==> src/rtl/switch_port_arbiter.sv <==
// -----------------------------------------------------------------------------
// switch_port_arbiter
//
// Round-robin arbiter that shares one switch output port between NUM_REQ input
// ports. A grant is held for a whole packet (first beat through eop). A stall
// watchdog reclaims the port when neither the granted source nor the
// downstream sink has moved for MAX_STALL consecutive cycles.
//
// Ports:
//   clk          system clock, all state updates on the rising edge
//   reset        synchronous active-high reset
//   req          per-port "has a packet for this output"
//   valid        per-port "beat presented this cycle"
//   eop          per-port "this beat is the last of the packet" (with valid)
//   out_ready    downstream accepts a beat this cycle
//   grant        one-hot grant, or all zero
//   grant_id     binary index of the granted port (output mux select)
//   sel_valid    a grant is active
//   timeout_err  one-cycle pulse when the watchdog releases a grant
//   pkt_count    packets completed with eop, wraps modulo 2^CNT_W
// -----------------------------------------------------------------------------
module switch_port_arbiter #(
  parameter  int NUM_REQ   = 4,
  parameter  int MAX_STALL = 16,
  parameter  int CNT_W     = 16,
  localparam int IW        = $clog2(NUM_REQ)
) (
  input  logic               clk,
  input  logic               reset,
  input  logic [NUM_REQ-1:0] req,
  input  logic [NUM_REQ-1:0] valid,
  input  logic [NUM_REQ-1:0] eop,
  input  logic               out_ready,
  output logic [NUM_REQ-1:0] grant,
  output logic [IW-1:0]      grant_id,
  output logic               sel_valid,
  output logic               timeout_err,
  output logic [CNT_W-1:0]   pkt_count
);

  localparam int SW = $clog2(MAX_STALL + 1);

  typedef enum logic {
    S_IDLE  = 1'b0,
    S_GRANT = 1'b1
  } state_t;

  state_t             state_q, state_d;
  logic [NUM_REQ-1:0] grant_q, grant_d;
  logic [IW-1:0]      grant_id_q, grant_id_d;
  logic               sel_valid_q, sel_valid_d;
  logic               timeout_q, timeout_d;
  logic [CNT_W-1:0]   pkt_cnt_q, pkt_cnt_d;
  logic [IW-1:0]      ptr_q, ptr_d;
  logic [SW-1:0]      stall_q, stall_d;

  logic               pick_found;
  logic [IW-1:0]      pick_idx;
  logic               xfer;
  logic [IW-1:0]      next_ptr;

  // Round-robin pick: scan offsets from the far end down to 0 so that the
  // request closest to ptr (smallest offset) is the last one written and wins.
  always_comb begin : picker
    logic [IW-1:0] cand;
    // NOTE: every variable written in always_comb gets a default first, so no
    // path through the block can leave it unassigned and infer a latch.
    cand       = '0;
    pick_found = 1'b0;
    pick_idx   = '0;
    for (int off = NUM_REQ - 1; off >= 0; off--) begin
      cand = IW'((int'(ptr_q) + off) % NUM_REQ);
      if (req[cand]) begin
        pick_found = 1'b1;
        pick_idx   = cand;
      end
    end
  end

  // Only the granted port's valid/eop matter; other ports are ignored.
  assign xfer     = valid[grant_id_q] & out_ready;
  assign next_ptr = (grant_id_q == IW'(NUM_REQ - 1)) ? '0 : grant_id_q + IW'(1);

  always_comb begin : next_state
    state_d     = state_q;
    grant_d     = grant_q;
    grant_id_d  = grant_id_q;
    sel_valid_d = sel_valid_q;
    timeout_d   = 1'b0;
    pkt_cnt_d   = pkt_cnt_q;
    ptr_d       = ptr_q;
    stall_d     = stall_q;

    unique case (state_q)
      S_IDLE: begin
        if (pick_found) begin
          grant_d     = NUM_REQ'(1) << pick_idx;
          grant_id_d  = pick_idx;
          sel_valid_d = 1'b1;
          stall_d     = '0;
          state_d     = S_GRANT;
        end
      end

      S_GRANT: begin
        if (xfer) begin
          stall_d = '0;
          if (eop[grant_id_q]) begin
            grant_d     = '0;
            sel_valid_d = 1'b0;
            ptr_d       = next_ptr;
            pkt_cnt_d   = pkt_cnt_q + CNT_W'(1);
            state_d     = S_IDLE;
          end
        end else if (stall_q == SW'(MAX_STALL - 1)) begin
          // This idle cycle is the MAX_STALL-th in a row: release the port as
          // an eop would, but flag it instead of counting a packet.
          grant_d     = '0;
          sel_valid_d = 1'b0;
          ptr_d       = next_ptr;
          stall_d     = '0;
          timeout_d   = 1'b1;
          state_d     = S_IDLE;
        end else begin
          stall_d = stall_q + SW'(1);
        end
      end

      default: state_d = S_IDLE;
    endcase
  end

  always_ff @(posedge clk) begin
    // NOTE: sequential state uses non-blocking assignments so every register
    // samples the pre-edge values, independent of statement order.
    if (reset) begin
      state_q     <= S_IDLE;
      grant_q     <= '0;
      grant_id_q  <= '0;
      sel_valid_q <= 1'b0;
      timeout_q   <= 1'b0;
      pkt_cnt_q   <= '0;
      ptr_q       <= '0;
      stall_q     <= '0;
    end else begin
      state_q     <= state_d;
      grant_q     <= grant_d;
      grant_id_q  <= grant_id_d;
      sel_valid_q <= sel_valid_d;
      timeout_q   <= timeout_d;
      pkt_cnt_q   <= pkt_cnt_d;
      ptr_q       <= ptr_d;
      stall_q     <= stall_d;
    end
  end

  assign grant       = grant_q;
  assign grant_id    = grant_id_q;
  assign sel_valid   = sel_valid_q;
  assign timeout_err = timeout_q;
  assign pkt_count   = pkt_cnt_q;

endmodule

==> config.mk <==
export PLATFORM = asap7
export DESIGN_NAME = switch_port_arbiter
export DESIGN_NICKNAME = d
export VERILOG_FILES = /design/src/rtl/switch_port_arbiter.sv
export SDC_FILE = /design/constraint.sdc
export NUM_CORES = 1
export LEC_CHECK = 0
export ABC_AREA = 1
export BUFFER_PORTS_ARGS = -buffer_cell BUFx4_ASAP7_75t_R
export CORE_UTILIZATION = 60
export CORNER = TC
export CTS_CLUSTER_SIZE = 10
export DETAILED_ROUTE_END_ITERATION = 16
export PLACE_DENSITY = 0.85
export REMOVE_ABC_BUFFERS = 1
export SLEW_MARGIN = 25
export SYNTH_ARGS = -nofsm -noshare
export SYNTH_HDL_FRONTEND = slang
export SYNTH_SLANG_ARGS = --single-unit
==> constraint.sdc <==
# times in ps, capacitances in fF
create_clock -name clk -period 640 [get_ports clk]
set_input_delay 96 -clock clk [delete_from_list [all_inputs] [get_ports clk]]
set_output_delay 96 -clock clk [all_outputs]
set_load 10 [all_outputs]
==> run metrics, run 1 <==
outcome=completed; yosys warns=1; P&R area growth vs syn=14.7%; clk slew on worst S/H paths=29 ps; Routed Antenna Nets=0; dpl cell area=about 36 µm²; VDD IR max=1.01 mV; max-cap check violation count=0; cts hold-fix bufs=0; Clock Skews=4.73 ps; CP Launch Type=register; hold depth=1; Seq cells post-synth=32; H-tree depth=2; arrival time at the worst endpoint=400 ps; cells along the critical path=OAI21x1 -> NOR2x1 -> OAI21x1 -> NOR2x2 -> NAND2x2 -> INVx4 -> NAND2x1 -> AND3x2; TritonCTS buffer count=5; Final Cell Area=36.8 µm²; Syn Area/Cell=0.120 µm²; Synth top area share=0.291; n_diodes=0; via density per instance=6.10; Hold EP=stall_q[3]; Worst-Skew Late Latency=around 51 ps; Hold WC Path Type=register to register; initial core utilization=0.628; Crit Path Max Fanout=16; clock sink count=32; synthesized instance count=268; final number of hold-violating endpoints=0; share of cells above drive strength 1=0.290; Placed Cells=347; Buf+Inv Stages, Crit Path=1; post-CTS setup buffers=0; Post-Syn Area=~32 µm²; RePlAce Congestion=0.518; CP delay by family, top=simple AND/OR/NAND/NOR gates; # rows=26; Final setup viols=0; die area=86.8 µm²; main area contributors after synthesis=DFFHQNx1, AOI21x1, NAND2x1; Least-Margin Pin Slew=around 140 ps; vias in the first global route=2036; port bufs=38; unique cell type count in the Yosys netlist=33; reg2reg end=pkt_count[8]; first-pass GRT wire length=860 µm; Die Width=9.32 µm; post-synthesis sequential area ratio=0.291; CTS Buffer Depth=2; max frequency=2.78 GHz; M4 wire len=41 µm; first-pass detailed-route iteration total=2; DR vias=approximately 2200; asr flop ratio synth=0; Total Power=0.136 mW; CP Capture Type=register; die height=between 9 and 10 µm; initial DRC count=39; Global Route Usage Sum=0.0751; largest net degree at the start of global routing=19; Slowest-stage cell, CP=DFFHQNx1; WL final=roughly 500 µm; CP startpoint=grant_id[0]; leading area contributor after synthesis=DFFHQNx1; Ports=39; Final HPWL DP=slightly below 400 µm; Worst path depth=8; most frequent CP cell=OAI21x1; RSZ-0062 raised after global routing=no; core area=51.2 µm²; M3 WL=about 240 µm; Most used DFF post-synth=DFFHQNx1; fin. max-slew vios=0; Final Non-Filler Cells=355; PD cells=between 3000 and 4000 nW/µm²; Tmin final=360 ps; filler instances=a little under 300; Max stage delay on crit path=105 ps; reg-to-reg startpoint=grant_id[0]; Final period util=0.562; fin nets=317; wire length on M2=just under 200 µm; Hold Startpoint=stall_q[3]; grt ovf=0; critical path data required time=~680 ps; CTS tree=built; PostCTS Resize Cnt=0; TNS Setup=0 ps; sequential cell area=9.33 µm²; WS Path Type=register to register; cells on worst reg2reg path=8; CTS root buffer=BUFx2; r2r setup slk=280 ps; drt drc=0; Multi-input gate area=19.2 µm²; Pleak=33.2 nW; Slew HR=0.572; WL per Instance=1.37 µm
power breakdown:
group / switching (mW) / total [mW] / internal (mW)
registers: 0.00370 / 0.0655 / 0.0618
clock network: 0.0196 / 0.0334 / 0.0138
logic: 0.0235 / 0.0372 / 0.0137
routing by layer:
metal	track usage	share of wire	up-vias
M1	-	-	919
M2	0.170	0.40	1135
M3	0.143	0.48	95
M4	0.0295	0.084	17
M5	0.0240	0.027	0
M6	0	0	0
M7	0	0	-
how the worst max path moves through the flow:
| stage | endpoint | slack (ps) |
|---|---|---|
| 2_1_floorplan | pkt_count[8] | 287 |
| 3_3_place_gp | pkt_count[8] | 284 |
| 3_5_place_dp | pkt_count[8] | 279 |
| 4_1_cts | pkt_count[8] | 280 |
| 5_1_grt | pkt_count[8] | 264 |
| 6_report | pkt_count[8] | 280 |
worst register-to-register path, stage by stage, from the launching register on:
cell      delay, ps
DFFHQNx1        105
OAI21x1          41
NOR2x1           19
OAI21x1          22
NOR2x2           21
NAND2x2          47
INVx4            38
NAND2x1          27
AND3x2           30
cell usage after synthesis, types with 2 or more instances:
| cell type | instances |
|---|---|
| AND3x1 | 5 |
| OR4x1 | 2 |
| BUFx12f | 2 |
| OA21x2 | 7 |
| OA211x2 | 3 |
| AND2x2 | 10 |
| INVx4 | 2 |
| AOI21x1 | 29 |
| XOR2x2 | 7 |
| INVx1 | 40 |
| AO21x1 | 7 |
| BUFx2 | 6 |
| INVx2 | 3 |
| NOR2x1 | 26 |
| NOR3x1 | 4 |
| AND3x2 | 3 |
| DFFHQNx1 | 32 |
| NAND2x2 | 4 |
| NAND2x1 | 38 |
| OR3x1 | 5 |
| OAI21x1 | 13 |
| NAND3x1 | 8 |
| OAI22x1 | 2 |
cells by family after synthesis:
kind of cell | synth area share
compound gates | 0.225
xor+xnor | 0.0399
buf+inv | 0.111
flops | 0.291
simple gates | 0.334
cells in the final DEF (no fill, tap or decap):
master    netlist  final
INVx1          40     40
NAND2x1        38     38
BUFx4           0     38
DFFHQNx1       32     32
AOI21x1        29     29
NOR2x1         26     26
OAI21x1        13     13
AND2x2         10     10
NAND3x1         8      8
XOR2x2          7      7
OA21x2          7      7
AO21x1          7      7
BUFx2           6      7
AND3x1          5      5
OR3x1           5      5
NAND2x2         4      4
NOR3x1          4      4
INVx2           3      3
AND3x2          3      3
OA211x2         3      3
INVx4           2      2
OR4x1           2      2
OAI22x1         2      2
INVx8           1      1
NOR2x2          1      1
AND4x1          1      1
XNOR2x2         1      1
AOI22x1         1      1
AND5x1          1      1
AOI221x1        1      1
BUFx4f          1      1
state kept, by name (all words and copies together) (netlist names):
register,cells
grant,4
grant_id,2
pkt_count,16
ptr_q,2
sel_valid,1
stall_q,5
state_q,1
timeout_err,1
per-stage QoR:
| stage | hold WS [ps] | utilization | worst slack, ps |
|---|---|---|---|
| floorplan | 51.7 | - | 287 |
| global placement | 52.8 | 0.707 | 284 |
| detailed placement | 53.3 | 0.707 | 279 |
| CTS | 52.7 | 0.720 | 280 |
| global route | 54.4 | 0.720 | 264 |
| finish | 52.3 | 0.720 | 280 |
final cells by class:
class                      instances  area share
clock buffer                       8      0.0170
sequential                        32       0.253
tap                               52      0.0412
timing repair buffer              38       0.105
inverter                          46      0.0610
multi-input combinational        179       0.522
(Power assumes the default switching activity.)
==> run 2: changes to the inputs <==
--- a/config.mk
+++ b/config.mk
@@ -7,11 +7,11 @@
 export LEC_CHECK = 0
 export ABC_AREA = 1
 export BUFFER_PORTS_ARGS = -buffer_cell BUFx4_ASAP7_75t_R
-export CORE_UTILIZATION = 60
+export CORE_UTILIZATION = 57
 export CORNER = TC
 export CTS_CLUSTER_SIZE = 10
 export DETAILED_ROUTE_END_ITERATION = 16
-export PLACE_DENSITY = 0.85
+export PLACE_DENSITY = 0.81
 export REMOVE_ABC_BUFFERS = 1
 export SLEW_MARGIN = 25
 export SYNTH_ARGS = -nofsm -noshare
==> constraint.sdc (replaced) <==
# times in ps, capacitances in fF
create_clock -name clk -period 374 [get_ports clk]
set_input_delay 56.1 -clock clk [delete_from_list [all_inputs] [get_ports clk]]
set_output_delay 56.1 -clock clk [all_outputs]
set_load 10 [all_outputs]
==> run 2 against run 1 <==
Effect of this change: total power rose by 77%; highest routed layer unchanged; critical path type unchanged; global-route usage decreased by 0.21 points; via count down 1.4%; critical endpoint unchanged.
==> run metrics, run 2 (synthesized netlist as in run 1, its figures left out) <==
Buf+Inv Stages, Crit Path=2 (+1); Least-Margin Pin Slew=113 ps (-24.0 ps); post-CTS setup buffers=0 (unchanged); CP Launch Type=register; Max stage delay on crit path=88 ps (-16 ps); cells along the critical path=INVx4 -> OAI21x1 -> NOR2x1 -> OAI21x1 -> NOR2x2 -> NAND2x2 -> INVx4 -> NAND2x1 -> AND3x2; cells on worst reg2reg path=9 (+1); H-tree depth=2 (unchanged); VDD IR max=2.02 mV (+99%); CP delay by family, top=simple AND/OR/NAND/NOR gates; max frequency=3.27 GHz (+18%); vias in the first global route=2068 (+1.6%); share of cells above drive strength 1=0.297 (+0.00696); Largest register FFs=16 (unchanged); initial core utilization=0.591 (-0.0364); clk slew on worst S/H paths=33 ps (+4 ps); Routed Antenna Nets=0 (unchanged); M3 WL=240 µm (+1.7%); WL final=489 µm (+0.41%); Final Non-Filler Cells=360 (+1.4%); Pleak=33.9 nW (+2.2%); fin nets=320 (+0.95%); core area=54.3 µm² (+6.2%); CP startpoint=grant_id[1]; Global Route Usage Sum=0.0731 (-0.00206); WL per Instance=1.36 µm (-0.98%); most frequent cells in the layout=INVx1, NAND2x1, BUFx4; PD cells=6470 nW/µm² (+75%); Hold WC Path Type=primary input to register; initial DRC count=26 (-33%); reg-to-reg startpoint=grant_id[1]; arrival time at the worst endpoint=347 ps (-53 ps); TritonCTS buffer count=5 (unchanged); CTS Buffer Depth=2 (unchanged); RSZ-0062 raised after global routing=no; max-cap check violation count=0 (unchanged); dpl cell area=36.5 µm² (+0.89%); Placed Cells=352 (+1.4%); max layer used=M5; r2r setup slk=68 ps (-212 ps); Die Width=9.51 µm (+2.0%); final number of hold-violating endpoints=0 (unchanged); # rows=27 (+3.8%); CP Capture Type=register; drt drc=0 (unchanged); die area=90.4 µm² (+4.1%); commonest non-fill, non-tap cell in the layout=INVx1; WS Path Type=register to register; fin. max-slew vios=0 (unchanged); port bufs=38 (unchanged); Final HPWL DP=397 µm (+1.6%); outcome=completed; Crit Path Max Fanout=12 (-4); M4 wire len=42 µm (+2.4%); TNS Setup=0 ps (unchanged); Ports=39 (unchanged); wire length on M2=192 µm (-1.5%); n_diodes=0 (unchanged); Final setup viols=0 (unchanged); largest net degree at the start of global routing=19 (unchanged); Hold Startpoint=reset; grt ovf=0 (unchanged); dpl ws=66.8 ps (-212 ps); sequential cell area=9.33 µm² (unchanged); RePlAce Congestion=0.519 (+0.23%); Tmin final=306 ps (-54.0 ps); cts hold-fix bufs=0 (unchanged); clock sink count=32 (unchanged); Worst-Skew Late Latency=52 ps (about the same); setup ws final=68.1 ps (-212 ps); critical path data required time=415 ps (-265 ps); hold depth=2 (+1); first-pass GRT wire length=863 µm (+0.35%); filler instances=304 (+2.4%); Slowest-stage cell, CP=DFFHQNx1; Hold EP=pkt_count[10]; Final period util=0.818 (+0.256); Final Cell Area=37.2 µm² (+1.1%); DR vias=2136 (-1.4%); PostCTS Resize Cnt=0 (unchanged); CTS root buffer=BUFx2; Clock Skews=5.57 ps (+0.843 ps); reg2reg end=pkt_count[8]; P&R area growth vs syn=15.9%; CTS tree=built; Multi-input gate area=19.2 µm² (unchanged); via density per instance=5.93 (-2.8%); first-pass detailed-route iteration total=3 (+1); Slew HR=0.647 (+0.0749); die height=9.51 µm (+2.0%)
-- run 2: cell types whose count changed in the layout (fill, tap and decap cells not counted), sizes merged --
| cell | previous run | this run |
|---|---|---|
| INV | 46 | 47 |
| BUF | 46 | 48 |
-- run 2: worst max-delay path by stage --
stage | to | cells past startpoint
after detailed placement | pkt_count[8] | 9
after floorplan | pkt_count[8] | 9
final | pkt_count[8] | 9
after global placement | pkt_count[11] | 10
after global routing | grant[1] | 10
after CTS | pkt_count[8] | 9
-- run 2: metrics by stage --
step           power (mW)   util  hold WS, ps
2_1_floorplan       0.167      -         50.8
3_3_place_gp        0.181  0.672         53.2
3_5_place_dp        0.181  0.672         54.1
4_1_cts             0.243  0.685         34.2
5_1_grt             0.248  0.685         34.2
6_report            0.241  0.685         35.0
-- run 2: layout make-up --
type	instances	share of cell area
Multi-Input combinational cell	179	0.516
Sequential cell	32	0.251
Tap cell	54	0.0423
Clock inverter	1	0.00196
Inverter	46	0.0603
Clock buffer	7	0.0172
Timing Repair Buffer	41	0.111
-- run 2: power breakdown --
part,leakage (nW),switching [mW],internal [mW]
Sequential,7.05,0.00434,0.106
Clock,0.793,0.0360,0.0285
Combinational,26.1,0.0424,0.0240
Total,33.9,0.0827,0.158
-- run 2: metal layers --
metal,GRT usage,up-vias
M6,0,0
M3,0.148,81
M4,0.0340,21
M5,0.0226,0
M7,0,-
M1,-,925
M2,0.152,1109
